$ cat src/rtl/gsim_b_loader_pkg.sv
// Shared GSIM definitions: vector geometry, loader and core state codes.
// Also holds the byte-packing helper used by the b loader.
package gsim_b_loader_pkg;

   localparam int GSIM_NUM_WORDS = 16;
   localparam int GSIM_B_W       = 16;

   typedef enum logic [1:0] {
      GS_IDLE,
      GS_RUN,
      GS_DONE
   } gsim_state_t;

   typedef enum logic [1:0] {
      LD_IDLE,
      LD_LOAD,
      LD_BURST,
      LD_WAIT
   } ld_state_t;

   // Merge one byte into a partially built word.
   function automatic logic [15:0] pack_word(
      input logic        lsb_first,
      input logic [15:0] cur,
      input logic [7:0]  b,
      input logic        phase
   );
      logic hi;
      hi = lsb_first ? phase : ~phase;
      return hi ? {b, cur[7:0]} : {cur[15:8], b};
   endfunction

endpackage

$ cat src/rtl/gsim_b_loader_if.sv
// Upstream byte stream handshake into the b loader.
// master drives bytes, slave (the loader) returns ready.
interface gsim_b_loader_if;
   logic       byte_valid;
   logic [7:0] byte_in;
   logic       byte_ready;

   modport master (
      output byte_valid,
      output byte_in,
      input  byte_ready
   );

   modport slave (
      input  byte_valid,
      input  byte_in,
      output byte_ready
   );
endinterface

$ cat src/rtl/gsim_b_loader.sv
// Collects a b vector byte by byte, then streams it to GSIM
// as an unbroken burst of NUM_WORDS words.
module gsim_b_loader
   import gsim_b_loader_pkg::*;
#(
   parameter int NUM_WORDS = GSIM_NUM_WORDS,
   parameter bit LSB_FIRST = 1'b1
) (
   input  logic                clk,
   input  logic                reset,
   gsim_b_loader_if.slave      bus,
   input  logic                clear,
   output logic                in_en,
   output logic signed [15:0]  b_in,
   output logic                busy
);

   localparam int CW = (NUM_WORDS > 1) ? $clog2(NUM_WORDS) : 1;
   localparam logic [CW-1:0] LAST = CW'(NUM_WORDS - 1);

   ld_state_t     state;
   logic [CW-1:0] cnt;
   logic          phase;
   logic [15:0]   bufr [NUM_WORDS];
   logic [15:0]   wr_word;
   logic [CW-1:0] cnt_nx;

   assign wr_word = pack_word(LSB_FIRST, bufr[cnt], bus.byte_in, phase);
   assign cnt_nx  = cnt + CW'(1);

   assign bus.byte_ready = (state == LD_LOAD);
   assign busy           = (state == LD_BURST) || (state == LD_WAIT);

   // Loader FSM: fill buffer, burst it out, then park until cleared.
   always_ff @(posedge clk or negedge reset) begin
      if (!reset) begin
         state <= LD_IDLE;
         cnt   <= '0;
         phase <= 1'b0;
         in_en <= 1'b0;
         b_in  <= '0;
         for (int i = 0; i < NUM_WORDS; i++) bufr[i] <= '0;
      end else begin
         unique case (state)
            LD_IDLE: state <= LD_LOAD;
            LD_LOAD: begin
               if (clear) begin
                  cnt   <= '0;
                  phase <= 1'b0;
               end else if (bus.byte_valid) begin
                  bufr[cnt] <= wr_word;
                  phase     <= ~phase;
                  if (phase) begin
                     if (cnt == LAST) begin
                        state <= LD_BURST;
                        cnt   <= '0;
                        in_en <= 1'b1;
                        b_in  <= (NUM_WORDS == 1) ? wr_word : bufr[0];
                     end else begin
                        cnt <= cnt_nx;
                     end
                  end
               end
            end
            LD_BURST: begin
               if (cnt == LAST) begin
                  state <= LD_WAIT;
                  cnt   <= '0;
                  in_en <= 1'b0;
                  b_in  <= '0;
               end else begin
                  cnt  <= cnt_nx;
                  b_in <= bufr[cnt_nx];
               end
            end
            LD_WAIT: begin
               if (clear) begin
                  state <= LD_LOAD;
                  cnt   <= '0;
                  phase <= 1'b0;
               end
            end
            default: state <= LD_IDLE;
         endcase
      end
   end

endmodule
$ cat src/flat_wrapper.sv
// flat-port wrapper written by rule: the top's interface ports become plain ports
module gsim_b_loader_flat import gsim_b_loader_pkg::*;
#(
   parameter int NUM_WORDS = GSIM_NUM_WORDS,
   parameter bit LSB_FIRST = 1'b1
)
  (clk, reset, clear, in_en, b_in, busy, bus_byte_valid, bus_byte_in, bus_byte_ready);
  gsim_b_loader_if bus_i ();
  input  logic clk;
  input  logic reset;
  input  logic clear;
  output logic in_en;
  output logic signed [15:0] b_in;
  output logic busy;
  input wire logic [$bits(bus_i.byte_valid)-1:0] bus_byte_valid;
  input wire logic [$bits(bus_i.byte_in)-1:0] bus_byte_in;
  output wire logic [$bits(bus_i.byte_ready)-1:0] bus_byte_ready;
  assign bus_i.byte_valid = bus_byte_valid;
  assign bus_i.byte_in = bus_byte_in;
  assign bus_byte_ready = bus_i.byte_ready;
  gsim_b_loader #(.NUM_WORDS(NUM_WORDS), .LSB_FIRST(LSB_FIRST)) u_core (.clk(clk), .reset(reset), .bus(bus_i), .clear(clear), .in_en(in_en), .b_in(b_in), .busy(busy));
endmodule
$ cat config.mk
export PLATFORM = ihp-sg13g2
export DESIGN_NAME = gsim_b_loader_flat
export DESIGN_NICKNAME = d
export VERILOG_FILES = /design/src/rtl/gsim_b_loader_pkg.sv /design/src/rtl/gsim_b_loader_if.sv /design/src/rtl/gsim_b_loader.sv /design/src/flat_wrapper.sv
export SDC_FILE = /design/constraint.sdc
export NUM_CORES = 1
export LEC_CHECK = 0
export BUFFER_PORTS_ARGS = -buffer_cell sg13g2_buf_2
export CAP_MARGIN = 20
export CORE_ASPECT_RATIO = 0.7
export CORE_MARGIN = 25
export CORE_UTILIZATION = 35
export DETAILED_ROUTE_END_ITERATION = 16
export HOLD_SLACK_MARGIN = 0.15
export PLACE_DENSITY_LB_ADDON = 0.3
export SLEW_MARGIN = 20
export SYNTH_ARGS = -nofsm -noshare
export SYNTH_HDL_FRONTEND = slang
export SYNTH_SLANG_ARGS = --single-unit
$ cat constraint.sdc
create_clock -name clk -period 2.44 [get_ports clk]
set_input_delay 0.488 -clock clk [delete_from_list [all_inputs] [get_ports clk]]
set_output_delay 0.488 -clock clk [all_outputs]
set_load 0.01 [all_outputs]
# ---- Word level (Yosys, flattened, before mapping)
# Index checks and enable logic that the tools add are counted.
dict set report classes {
  addsub 1
  magnitude_cmp 3
  eq_ne 12
  n_mux 39
  bitwise 4
  reduce_logical 12
}
# op n
set ops {}
lappend ops {{$bwmux 256} 1}
lappend ops {{$mux 16} 11}
lappend ops {{$bmux 16 s4} 2}
lappend ops {{$demux 16 s4} 1}
lappend ops {{$pmux 16 s2} 1}
lappend ops {{$mux 4} 5}
lappend ops {{$mux 2} 6}
lappend ops {{$pmux 4 s3} 1}
lappend ops {{$reduce_and 6->1} 2}
lappend ops {{$ge 5x5->1 const B} 2}
lappend ops {{$not 4->5} 2}
lappend ops {{$mux 1} 8}
lappend ops {{$ne 2x2->1 const B} 4}
lappend ops {{$pmux 2 s4} 1}
lappend ops {{$reduce_and 3->1} 2}
lappend ops {{$lt 5x1->1 const B} 1}
lappend ops {{$reduce_and 5->1} 1}
lappend ops {{$add 4x1->4 const B} 1}
lappend ops {{$eq 2x2->1 const B} 2}
lappend ops {{$eq 4x4->1 const B} 1}
lappend ops {{$ne 2x1->1 const B} 2}
lappend ops {{$pmux 1 s2} 2}
lappend ops {{$reduce_and 4->1} 1}
lappend ops {{$reduce_bool 2->1} 2}
lappend ops {{other kinds (8)} 9}
dict set report word_totals {
  register_bits 280
  out_inout_bits 19
  elab_cells 92
}

# ---- Depth between registers and ports, before layout
# Gate-level depths: netlist (run 1).
dict set report logic_depth {
  word_depth 7
  depth_mapped 11
  mapped_depth_nobuf 6
}

# ---- Worst setup path before layout (run 1)
# Ideal clock, no wire load.
dict set report synth_timing {
  path_kind {input -> register}
  startpoint {input port clear}
  endpoint {register u_core.b_in[13]}
  t_arrival_ps 1232
  required_ps 2319
  setup_slack_ps 1086
  stages 8
  path_buffers 2
  cell_sequence {inv_1 nand4_1 or2_1 buf_4 buf_8 nand2_2 a21oi_1 or3_1}
}
dict set report synth_via {
  elab_chain_len 2
}
# element line_no
set synth_lines {}
lappend synth_lines {{from (decl)} flat_wrapper.sv:11} ;# input logic clear;
lappend synth_lines {{$ne 2x2->1 (no line)} n/a}
lappend synth_lines {{$reduce_and 5->1 (no line)} n/a}
lappend synth_lines {{to (signal assigned)} gsim_b_loader.sv:58} ;# b_in <= (NUM_WORDS == 1) ? wr_word : bufr[0];
lappend synth_lines {{to (signal assigned)} gsim_b_loader.sv:73} ;# b_in <= bufr[cnt_nx];
lappend synth_lines {{to (decl)} gsim_b_loader.sv:14} ;# output logic signed [15:0] b_in,
# No other way between the ends.
# A chain may end at the register's enable or synchronous reset.

# ---- Worst setup path after layout (run 1)
dict set report layout_timing {
  startpoint {register u_core.cnt[0]}
  endpoint {register u_core.bufr[198] (netlist bit)}
}
dict set report layout_via {
  elab_chain_len 6
  word_cells_on_any_way 11
  cone_classes {order compare: 2; mux: 7; bitwise: 1; reduce/logical: 1}
}
# element line_no
set layout_lines {}
lappend layout_lines {{from (decl)} gsim_b_loader.sv:22} ;# logic [CW-1:0] cnt;
lappend layout_lines {{from (signal assigned)} gsim_b_loader.sv:60} ;# cnt <= cnt_nx;
lappend layout_lines {{from (signal assigned)} gsim_b_loader.sv:72} ;# cnt <= cnt_nx;
lappend layout_lines {{$not 4->5 (not written as such) (*)} {gsim_b_loader.sv:28, gsim_b_loader.sv:51}}
lappend layout_lines {{$ge 5x5->1 (not written as such), or another cell as far along} gsim_b_loader.sv:51} ;# bufr[cnt] <= wr_word;
lappend layout_lines {{$logic_and 1x1->1 (not written as such) / $mux 16 (equally long branches)} {gsim_b_loader.sv:51, gsim_b_loader.sv:28}}
lappend layout_lines {{$mux 16 (on tied branches)} {gsim_b_loader.sv:51, gsim_b_loader.sv:28}}
lappend layout_lines {{$demux 16 s4 / $mux 16 (equally long branches)} {gsim_b_loader.sv:51, gsim_b_loader_pkg.sv:30}}
lappend layout_lines {{$bwmux 256 (*)} gsim_b_loader.sv:51}
lappend layout_lines {{to (signal, indexed assignment)} gsim_b_loader.sv:51}
lappend layout_lines {{to (decl)} gsim_b_loader.sv:24} ;# logic [15:0] bufr [NUM_WORDS];
# Every way passes the cells marked *; elsewhere a longest branch is shown, timed or not. The select of a mux whose other input is x is not followed.

==> impl_metrics.json, run 1 <==
{
  "cts.path.max_buffers": 3,
  "synth.largest_area_cell": "dfrbpq_1",
  "dp_slack_ns": 0.389,
  "crit_required_ns": 2.58,
  "first_global_vias": 12800,
  "postSynthCellCount": 1511,
  "detailedPlacementHpwl_mm": 52.2,
  "period_needed_ns": 2.05,
  "final-setup-viol-count": 0,
  "fillCellCount": 4888,
  "globalRoute.totalOverflow": 0,
  "port_buffers": 30,
  "synth_top_cells_by_area": "dfrbpq_1, mux4_1, o21ai_1",
  "rsz0062_at_grt": "no",
  "post_synth_mux_area_share": 0.148,
  "result_of_the_run": "finished clean",
  "ys_warn_count": 1,
  "syn_area_sq_um": 28600,
  "ys_dominant_reg_cell": "dfrbpq_1",
  "floorplan.core_area_sq_um": 80000,
  "clk_latency_ns": 0.28,
  "timing.hold.worst.class": "reg2reg",
  "fanout_violations": 0,
  "cts-buffers-inserted": 44,
  "num_tap_cells": 0,
  "synth_most_common_cell": "nand2_1",
  "grt_antenna_before_repair": 0,
  "holdPathStages": 2,
  "post_dp_cell_area_sq_um": 28700,
  "multi_input_area_sq_um": 12400,
  "synth.lib_cells_used.distinct": 34,
  "grt_start_max_net_pins": 9,
  "cts.clk_slew.worst_paths_ns": 0.03,
  "finalHoldViolCount": 0,
  "cts_tree": "done",
  "design.die.area_sq_um": 113000,
  "max-slew-margin-rel": 0.826,
  "grt_first_pass_wirelength_mm": 99.4,
  "cts_root_buffer": "buf_16",
  "post_cts.resized_instances": 0,
  "cellLeakagePower_nw": 3250,
  "design_area_sq_um": 30900,
  "drv.max_cap_violation_count": 0,
  "drt_wl_total_mm": 68.2,
  "timing.setup.critical_path_class": "reg2reg",
  "drt-wirelength-per-cell_microns": 39.7,
  "critical_path.max_fanout": 8,
  "vias_after_detailed_routing": 12500,
  "start_util": 0.358,
  "numPlacedInstances": 1667,
  "first_pass_detailed_route_iteration_total": 4,
  "ys_ff_latch": 280,
  "finalNetCount": 1725,
  "die_width_microns": 392,
  "yosys.area.top_type_share": 0.479,
  "n_antenna_cell": 0,
  "worstSetupStartpointType": "register",
  "worst_case_register_to_register_setup_slack_ns": 0.39,
  "setup-tns-final_ns": 0,
  "drt_drc_violations_left": 0,
  "cts.htree.levels": 3,
  "clock_sinks": 280,
  "cts_setup_buffers": 0,
  "r2r_end": "u_core.bufr[198]",
  "globalRouteTotalUtil": 0.0765,
  "fmaxAchievable_mhz": 487,
  "worstHoldStart": "u_core.in_en",
  "post-route-worst-setup-slack_ns": 0.389,
  "synthTopCellsByCount": "nand2_1, o21ai_1, dfrbpq_1, mux4_1, buf_4",
  "synthXorXnorAreaFrac": 0,
  "seqCellArea_sq_um": 13700,
  "crit-reg2reg-launch": "u_core.cnt[0]",
  "drive_gt1_frac": 0.103,
  "boundaryPins": 31,
  "fp.dieH_microns": 289,
  "power.density_nw_per_um2": 448,
  "min_delay_worst_endpoint": "u_core.in_en",
  "r2r.worst_path.cells": 11,
  "cts_hold_repair.buffers": 0,
  "per_instance_average_area_after_synthesis_sq_um": 18.9,
  "finalClockSkew_ns": 0.00601,
  "placement_rows": 62,
  "tightest_slew_ns": 0.437,
  "drt_first_iter_violations": 741,
  "cp-end-kind": "register",
  "seq_area_frac_synth": 0.479,
  "finalCritPeriodShare": 0.841,
  "synth_simple_gate_area_frac": 0.148,
  "detail_route.vias_per_cell": 7.28,
  "synthesized_area_fraction_occupied_by_ao_oa_aoi_and_oai_cells": 0.135,
  "flow.area_growth_from_synthesis_pct": 7.96,
  "gp_congestion": 0.471,
  "combinational_family_with_the_most_area_after_synthesis": "multiplexers",
  "vdd.ir_drop.worst_uv": 6920,
  "final_count_of_pins_violating_max_slew": 0,
  "drt.antenna.violating_nets": 0,
  "cp.arrival_ns": 2.19,
  "post_synth_net_total": 1523,
  "finalNonFillerCells": 1716
}
==> per-stage QoR <==
step            util  total power [mW]  hold slack, ns
6_report       0.386              13.9           0.291
5_1_grt        0.386              14.2           0.308
3_5_place_dp   0.358              9.48           0.289
3_3_place_gp   0.358              9.44           0.283
2_1_floorplan      -              9.11           0.270
4_1_cts        0.386              13.8           0.296
==> registers in the layout (all words and copies together) (netlist names) <==
name          flops
u_core.b_in      16
u_core.bufr     256
u_core.cnt        4
u_core.in_en      1
u_core.phase      1
u_core.state      2
==> where the power goes <==
part | total [mW] | switching, mW | internal [mW]
clock network | 4.40 | 1.47 | 2.92
logic | 2.17 | 1.10 | 1.07
registers | 7.28 | 0.313 | 6.97
total | 13.9 | 2.89 | 11.0
==> how the worst max path moves through the flow <==
| stage | end | startpoint | cells after the start |
|---|---|---|---|
| floorplan | u_core.b_in[13] | clear | 8 |
| global placement | u_core.bufr[97] | clear | 9 |
| detailed placement | u_core.bufr[166] | u_core.cnt[0] | 11 |
| CTS | u_core.bufr[22] | u_core.cnt[0] | 11 |
| global route | u_core.bufr[182] | u_core.cnt[0] | 11 |
| finish | u_core.bufr[198] | u_core.cnt[0] | 11 |
==> layout make-up <==
type | count | area share
Clock buffer | 49 | 0.0719
Inverter | 15 | 0.00305
Multi-Input combinational cell | 1061 | 0.400
Sequential cell | 280 | 0.444
Timing Repair Buffer | 311 | 0.0808
==> critical path, stage by stage, from the launching register on <==
cell and delay, ns:
dfrbpq_1 0.23, buf_2 0.17, buf_2 0.10, buf_1 0.21, buf_1 0.21, buf_1 0.13, mux4_1 0.25, nand2_1 0.06
nand3_1 0.08, o21ai_1 0.12, buf_1 0.22, o21ai_1 0.12
==> routing by layer <==
layer / routed length (microns) / GRT usage / vias up
Metal2: 31500 / 0.164 / 6131
Metal1: - / - / 6086
Metal5: 55 / 0 / -
Metal4: 1940 / 0.00203 / 7
Metal3: 34700 / 0.142 / 273
==> logic make-up (layout without fill, tap and decap cells) <==
group / count (synthesis) / count (layout)
simple gates: 517 / 517
flops: 280 / 280
mux: 134 / 134
compound gates: 410 / 410
buf+inv: 170 / 375
==> placed cells by master (no fill, tap or decap), drive strengths merged <==
cell    netlist  final
buf         155    360
nand2       351    351
o21ai       308    308
dfrbpq      280    280
mux4         91     91
a21oi        56     56
nand3        43     43
mux2         43     43
a22oi        34     34
nor2         28     28
and2         20     20
or3          15     15
nand2b       15     15
inv          15     15
nor3         12     12
or2          11     11
nand4        10     10
a221oi        7      7
nor2b         6      6
a21o          5      5
and4          3      3
nand3b        1      1
and3          1      1
nor4          1      1
(Power assumes the default switching activity.)
==> inputs of run 2 (changes only) <==
--- a/config.mk
+++ b/config.mk
@@ -5,6 +5,7 @@
 export SDC_FILE = /design/constraint.sdc
 export NUM_CORES = 1
 export LEC_CHECK = 0
+export ABC_AREA = 1
 export BUFFER_PORTS_ARGS = -buffer_cell sg13g2_buf_2
 export CAP_MARGIN = 20
 export CORE_ASPECT_RATIO = 0.7
==> constraint.sdc (replaced) <==
create_clock -name clk -period 1.8 [get_ports clk]
set_input_delay 0.36 -clock clk [delete_from_list [all_inputs] [get_ports clk]]
set_output_delay 0.36 -clock clk [all_outputs]
set_load 0.01 [all_outputs]
==> run 2 against run 1 <==
Against the previous run: clock-buffer cell count did not move; non-clock buffer count rose by 74; maximum frequency rose by 21%; sequential cell count did not move; critical path type unchanged; via count rose by 36%; highest routed layer unchanged.
==> impl_metrics.json, run 2 <==
{
  "setup-tns-final_ns": 0,
  "synth_top_cells_by_area": "dfrbpq_1, nand2_1, nand3_1",
  "finalCritPeriodShare": 0.939,
  "fp.dieH_microns": 311,
  "holdPathStages": 2,
  "yosys.area.top_type_share": 0.402,
  "fin_util": 0.370,
  "cts.path.max_buffers": 3,
  "clk_latency_ns": 0.28,
  "cts_hold_repair.buffers": 0,
  "max-slew-margin-rel": 0.860,
  "first_pass_detailed_route_iteration_total": 5,
  "drt_wl_total_mm": 83.3,
  "first_global_vias": 17100,
  "ys_dominant_reg_cell": "dfrbpq_1",
  "drt_first_iter_violations": 804,
  "seq_area_frac_synth": 0.402,
  "worstSetupStartpointType": "register",
  "drt_drc_violations_left": 0,
  "crit_buf_inv": 5,
  "crit_required_ns": 1.96,
  "largest_register": "u_core.bufr",
  "timing.hold.worst.class": "reg2reg",
  "finalNonFillerCells": 2727,
  "n_antenna_cell": 0,
  "critical_path.max_fanout": 8,
  "design.die.area_sq_um": 132000,
  "layout_top_registers": "u_core.bufr x256, u_core.b_in x16, u_core.cnt x4",
  "cts.htree.levels": 3,
  "start_util": 0.356,
  "result_of_the_run": "finished clean",
  "fillCellCount": 6213,
  "per_instance_average_area_after_synthesis_sq_um": 13.6,
  "detail_route.vias_per_cell": 6.23,
  "final-setup-viol-count": 0,
  "ys_warn_count": 1,
  "largest_register_ff_count": 256,
  "port_buffers": 30,
  "synth_most_common_cell": "nand2_1",
  "gp_congestion": 0.468,
  "die_width_microns": 423,
  "grt_start_max_net_pins": 9,
  "clock_sinks": 280,
  "most-common-layout-cells": "nand2_1, nand3_1, dfrbpq_1, buf_1, nor2_1",
  "post_synth_net_total": 2517,
  "vdd.ir_drop.worst_uv": 25600,
  "fmaxAchievable_mhz": 592,
  "globalRouteTotalUtil": 0.0810,
  "final_count_of_pins_violating_max_slew": 0,
  "timing.setup.critical_path_class": "reg2reg",
  "cellLeakagePower_nw": 3920,
  "numPlacedInstances": 2678,
  "cts_setup_buffers": 0,
  "drt-wirelength-per-cell_microns": 30.6,
  "postSynthCellCount": 2505,
  "cts_root_buffer": "buf_16",
  "tightest_slew_ns": 0.351,
  "cts.clk_slew.worst_paths_ns": 0.03,
  "vias_after_detailed_routing": 17000,
  "finalNetCount": 2736,
  "cts-buffers-inserted": 44,
  "floorplan.core_area_sq_um": 95700,
  "cp.depth": 14,
  "cp.arrival_ns": 1.85,
  "syn_area_sq_um": 34100,
  "placement_rows": 68,
  "period_needed_ns": 1.69,
  "detailedPlacementHpwl_mm": 65.9,
  "drv.max_cap_violation_count": 0,
  "drive_gt1_frac": 0.122,
  "cp_top_family": "buffers and inverters",
  "worst_path_largest_cell_delay_ns": 0.26,
  "rsz0062_at_grt": "no",
  "synth.largest_area_cell": "dfrbpq_1",
  "finalHoldViolCount": 0,
  "ys_ff_latch": 280,
  "num_tap_cells": 0,
  "grt_first_pass_wirelength_mm": 126,
  "drt.antenna.violating_nets": 0,
  "r2r.worst_path.cells": 14,
  "fanout_violations": 0,
  "post_cts.resized_instances": 0,
  "cp_cell_sequence": "buf_1, nor2_2, buf_8, buf_4, buf_2, nand2_1, nand2_1, nor2_1, nor2_1, nor2_1, nand3_1, buf_1, nand3_1, nand2_1",
  "cp-end-kind": "register",
  "synth.lib_cells_used.distinct": 24,
  "boundaryPins": 31,
  "synthTopCellsByCount": "nand2_1, nand3_1, dfrbpq_1, nor2_1, buf_8",
  "grt_antenna_before_repair": 0,
  "globalRoute.totalOverflow": 0,
  "cts_tree": "done",
  "dp_slack_ns": 0.0339,
  "critical-path-slowest-cell": "dfrbpq_2",
  "finalClockSkew_ns": 0.00646,
  "most_frequent_standard_cell_in_the_layout_excluding_fill_and_tap_cells": "nand2_1",
  "power.density_nw_per_um2": 701,
  "post-route-worst-setup-slack_ns": 0.111,
  "flow.area_growth_from_synthesis_pct": 3.99
}
[run 2: layout make-up]
class                      instances  area (sq um)  share of cell area
multi-input combinational       1945         15600               0.439
sequential                       280         13700               0.387
timing repair buffer             385          3340              0.0943
clock buffer                      49          2220              0.0627
inverter                          68           597              0.0168
[run 2: kinds of logic (layout without fill, tap and decap cells)]
group,count (synthesis),in the layout,synth area share
buf+inv,280,502,0.141
compound gates,110,110,0.0320
simple gates,1835,1835,0.425
flops,280,280,0.402
[run 2: path summary, 6_finish.rpt]
path	slack, ns	startpoint	endpoint
worst max-delay path	0.11	u_core.cnt[0]	u_core.bufr[147]
worst min-delay path	0.29	u_core.bufr[152]	u_core.bufr[152]
worst min register to register	0.29	u_core.bufr[152]	u_core.bufr[152]
min in group asynchronous	0.52	reset	u_core.bufr[176]
worst max register to register	0.11	u_core.cnt[0]	u_core.bufr[147]
max in group asynchronous	0.78	reset	u_core.b_in[4]
[run 2: metal layers]
metal,up-vias,part of all wire,track usage,wire length [microns]
Metal1,8579,-,-,-
Metal2,7925,0.46,0.174,38300
Metal3,469,0.50,0.150,42000
Metal4,17,0.034,0.00126,2840
Metal5,-,0.0014,0,119
[run 2: per-stage QoR]
stage / instance area [sq um] / hold WS (ns) / power [mW]
4_1_cts: 35400 / 0.295 / 24.7
3_3_place_gp: 33200 / 0.282 / 18.6
6_report: 35400 / 0.292 / 24.9
2_1_floorplan: 34100 / 0.269 / 18.1
5_1_grt: 35400 / 0.316 / 26.0
3_5_place_dp: 33200 / 0.287 / 18.7
[run 2: worst register-to-register path: stages (launching register included)]
cell and delay (ns):
dfrbpq_2 0.26, buf_1 0.18, nor2_2 0.10, buf_8 0.10, buf_4 0.09, buf_2 0.12
nand2_1 0.05, nand2_1 0.05, nor2_1 0.09, nor2_1 0.05, nor2_1 0.07, nand3_1 0.10
buf_1 0.17, nand3_1 0.08, nand2_1 0.06
[run 2: power breakdown]
part | internal, mW | switching (mW)
registers | 10.3 | 0.832
logic | 2.49 | 5.19
clock network | 3.96 | 2.06
total | 16.8 | 8.08
==> inputs of run 3 (changes only) <==
--- a/config.mk
+++ b/config.mk
@@ -13,6 +13,7 @@
 export CORE_UTILIZATION = 35
 export DETAILED_ROUTE_END_ITERATION = 16
 export HOLD_SLACK_MARGIN = 0.15
+export MAX_ROUTING_LAYER = Metal4
 export PLACE_DENSITY_LB_ADDON = 0.3
 export SLEW_MARGIN = 20
 export SYNTH_ARGS = -nofsm -noshare
==> run 3 against run 2 <==
Against the previous run: first-iteration DRC count rose by 5.2%; highest routed layer is now Metal4; sequential cell count stayed put; hold slack gained 0.0021 ns; clock-buffer cell count unchanged; non-clock buffer count unchanged; die area stayed put; design area about the same; utilization about the same; clock skew barely moved.
==> impl_metrics.json, run 3 (synthesis gave the netlist of run 2 again) <==
{
  "cp.depth": 14,
  "max-slew-margin-rel": 0.865,
  "crit_start": "u_core.cnt[0]",
  "first_global_vias": 17100,
  "detail_route.vias_per_cell": 6.25,
  "port_buffers": 30,
  "worstHoldStart": "u_core.bufr[152]",
  "rsz0062_at_grt": "no",
  "setup-tns-final_ns": 0,
  "period_needed_ns": 1.68,
  "metal4WireLength_mm": 2.68,
  "first_pass_detailed_route_iteration_total": 5,
  "start_util": 0.356,
  "routedLengthmetal2_mm": 38.6,
  "power.share.clock": 0.242,
  "design.die.area_sq_um": 132000,
  "drt_drc_violations_left": 0,
  "fmaxAchievable_mhz": 596,
  "cts_setup_buffers": 0,
  "design_area_sq_um": 35400,
  "worst_case_register_to_register_setup_slack_ns": 0.12,
  "vias_after_detailed_routing": 17000,
  "post_dp_cell_area_sq_um": 33200,
  "layout_top_registers": "u_core.bufr x256, u_core.b_in x16, u_core.cnt x4",
  "metal3RoutedLength_mm": 42.0,
  "fanout_violations": 0,
  "setup.worst_path.end": "u_core.bufr[13]",
  "n_antenna_cell": 0,
  "tightest_slew_ns": 0.339,
  "final-setup-viol-count": 0,
  "switching_share": 0.325,
  "finalCritPeriodShare": 0.932,
  "timing.hold.worst.class": "reg2reg",
  "finalNetCount": 2736,
  "cp_top_family": "buffers and inverters",
  "sequentialPowerShare": 0.449,
  "crit_required_ns": 1.95,
  "cts.htree.levels": 3,
  "grt_start_max_net_pins": 9,
  "cts_hold_repair.buffers": 0,
  "crit-reg2reg-launch": "u_core.cnt[0]",
  "worst_path_largest_cell_delay_ns": 0.25,
  "cellLeakagePower_nw": 3920,
  "drv.max_cap_violation_count": 0,
  "largest_register_ff_count": 256,
  "finalClockSkew_ns": 0.00648,
  "most-common-layout-cells": "nand2_1, nand3_1, dfrbpq_1, buf_1, nor2_1",
  "grt_first_pass_wirelength_mm": 126,
  "result_of_the_run": "finished clean",
  "critical_path.max_fanout": 8,
  "cts.path.max_buffers": 3,
  "r2r.worst_path.cells": 14,
  "boundaryPins": 31,
  "crit_buf_inv": 5,
  "p_switching_mw": 8.08,
  "cts_root_buffer": "buf_16",
  "die_width_microns": 423,
  "pwr-share-comb": 0.309,
  "detailedPlacementHpwl_mm": 65.9,
  "r2r_end": "u_core.bufr[13]",
  "gp_congestion": 0.574,
  "critical-path-slowest-cell": "dfrbpq_2",
  "drt_wl_total_mm": 83.4,
  "floorplan.core_area_sq_um": 95700,
  "largest_register": "u_core.bufr",
  "flow.area_growth_from_synthesis_pct": 3.99,
  "globalRouteTotalUtil": 0.112,
  "most_frequent_standard_cell_in_the_layout_excluding_fill_and_tap_cells": "nand2_1",
  "drt-wirelength-per-cell_microns": 30.6,
  "clk_latency_ns": 0.28,
  "final_count_of_pins_violating_max_slew": 0,
  "num_tap_cells": 0,
  "clock_sinks": 280,
  "placement_rows": 68,
  "cp.arrival_ns": 1.83,
  "globalRoute.totalOverflow": 0,
  "cp_cell_sequence": "buf_1, nor2_2, buf_8, buf_2, buf_2, nand2_1, nand2_1, nor2_1, nor2_1, nor2_1, nand3_1, buf_1, nand3_1, nand2_1",
  "grt_antenna_before_repair": 0,
  "cell_internal_pwr_mw": 16.8,
  "cts_tree": "done",
  "worstSetupStartpointType": "register",
  "finalHoldViolCount": 0,
  "vdd.ir_drop.worst_uv": 25600,
  "timing.setup.critical_path_class": "reg2reg",
  "drt.antenna.violating_nets": 0,
  "power.density_nw_per_um2": 701,
  "cts-buffers-inserted": 44,
  "cts.clk_slew.worst_paths_ns": 0.03,
  "drt_first_iter_violations": 846,
  "cp-end-kind": "register",
  "drive_gt1_frac": 0.122,
  "fp.dieH_microns": 311
}
==> run 3: worst min-delay path, delay by kind of cell, from the launching register on <==
kind / cells / cell delay [ns]
DFF: 1 / 0.18
and+or+nand+nor: 2 / 0.08
==> run 3: worst min path at each step <==
stage | end | slack [ns] | cells after the start
global route | u_core.bufr[151] | 0.32 | 2
detailed placement | u_core.bufr[151] | 0.29 | 2
finish | u_core.bufr[152] | 0.29 | 2
global placement | u_core.bufr[151] | 0.28 | 2
CTS | u_core.bufr[151] | 0.30 | 2
floorplan | u_core.bufr[159] | 0.27 | 2
==> run 3: timing repair <==
action / 4_1_cts / 5_1_grt
endpoints found under the hold margin: 0 / 0
endpoints found under the setup margin: 0 / 237
resized for setup: 0 / 11
==> run 3: layer usage <==
metal | part of all wire | vias to the layer above | track usage
Metal3 | 0.50 | 484 | 0.150
Metal2 | 0.46 | 7975 | 0.174
Metal4 | 0.032 | 0 | 0.00130
Metal1 | - | 8581 | -
Metal5 | 0 | - | -
==> run 3: cell type report <==
cell class	count	area, sq um
fill	6212	60300
multi-input combinational	1945	15600
inverter	68	597
sequential	280	13700
timing repair buffer	385	3340
clock buffer	49	2220
==> run 3: power by group through the flow <==
stage                     clock network (mW)  logic [mW]  registers (mW)
final                                   6.02        7.67            11.2
after global routing                    6.27        8.47            11.3
after CTS                               6.04        7.57            11.1
after detailed placement                   0        7.53            11.2
after global placement                     0        7.38            11.2
after floorplan                            0        7.24            10.9
==> run 3: through the flow <==
| step | cells | power [mW] | setup WS (ns) | hold WS (ns) | util |
|---|---|---|---|---|---|
| floorplan | 2505 | 18.1 | 0.464 | 0.269 | - |
| finish | 2727 | 24.9 | 0.122 | 0.294 | 0.370 |
| CTS | 2727 | 24.7 | 0.0204 | 0.295 | 0.370 |
| global route | 2727 | 26.0 | 0.000635 | 0.316 | 0.370 |
| global placement | 2678 | 18.6 | 0.0398 | 0.282 | 0.347 |
| detailed placement | 2678 | 18.7 | 0.0339 | 0.287 | 0.347 |
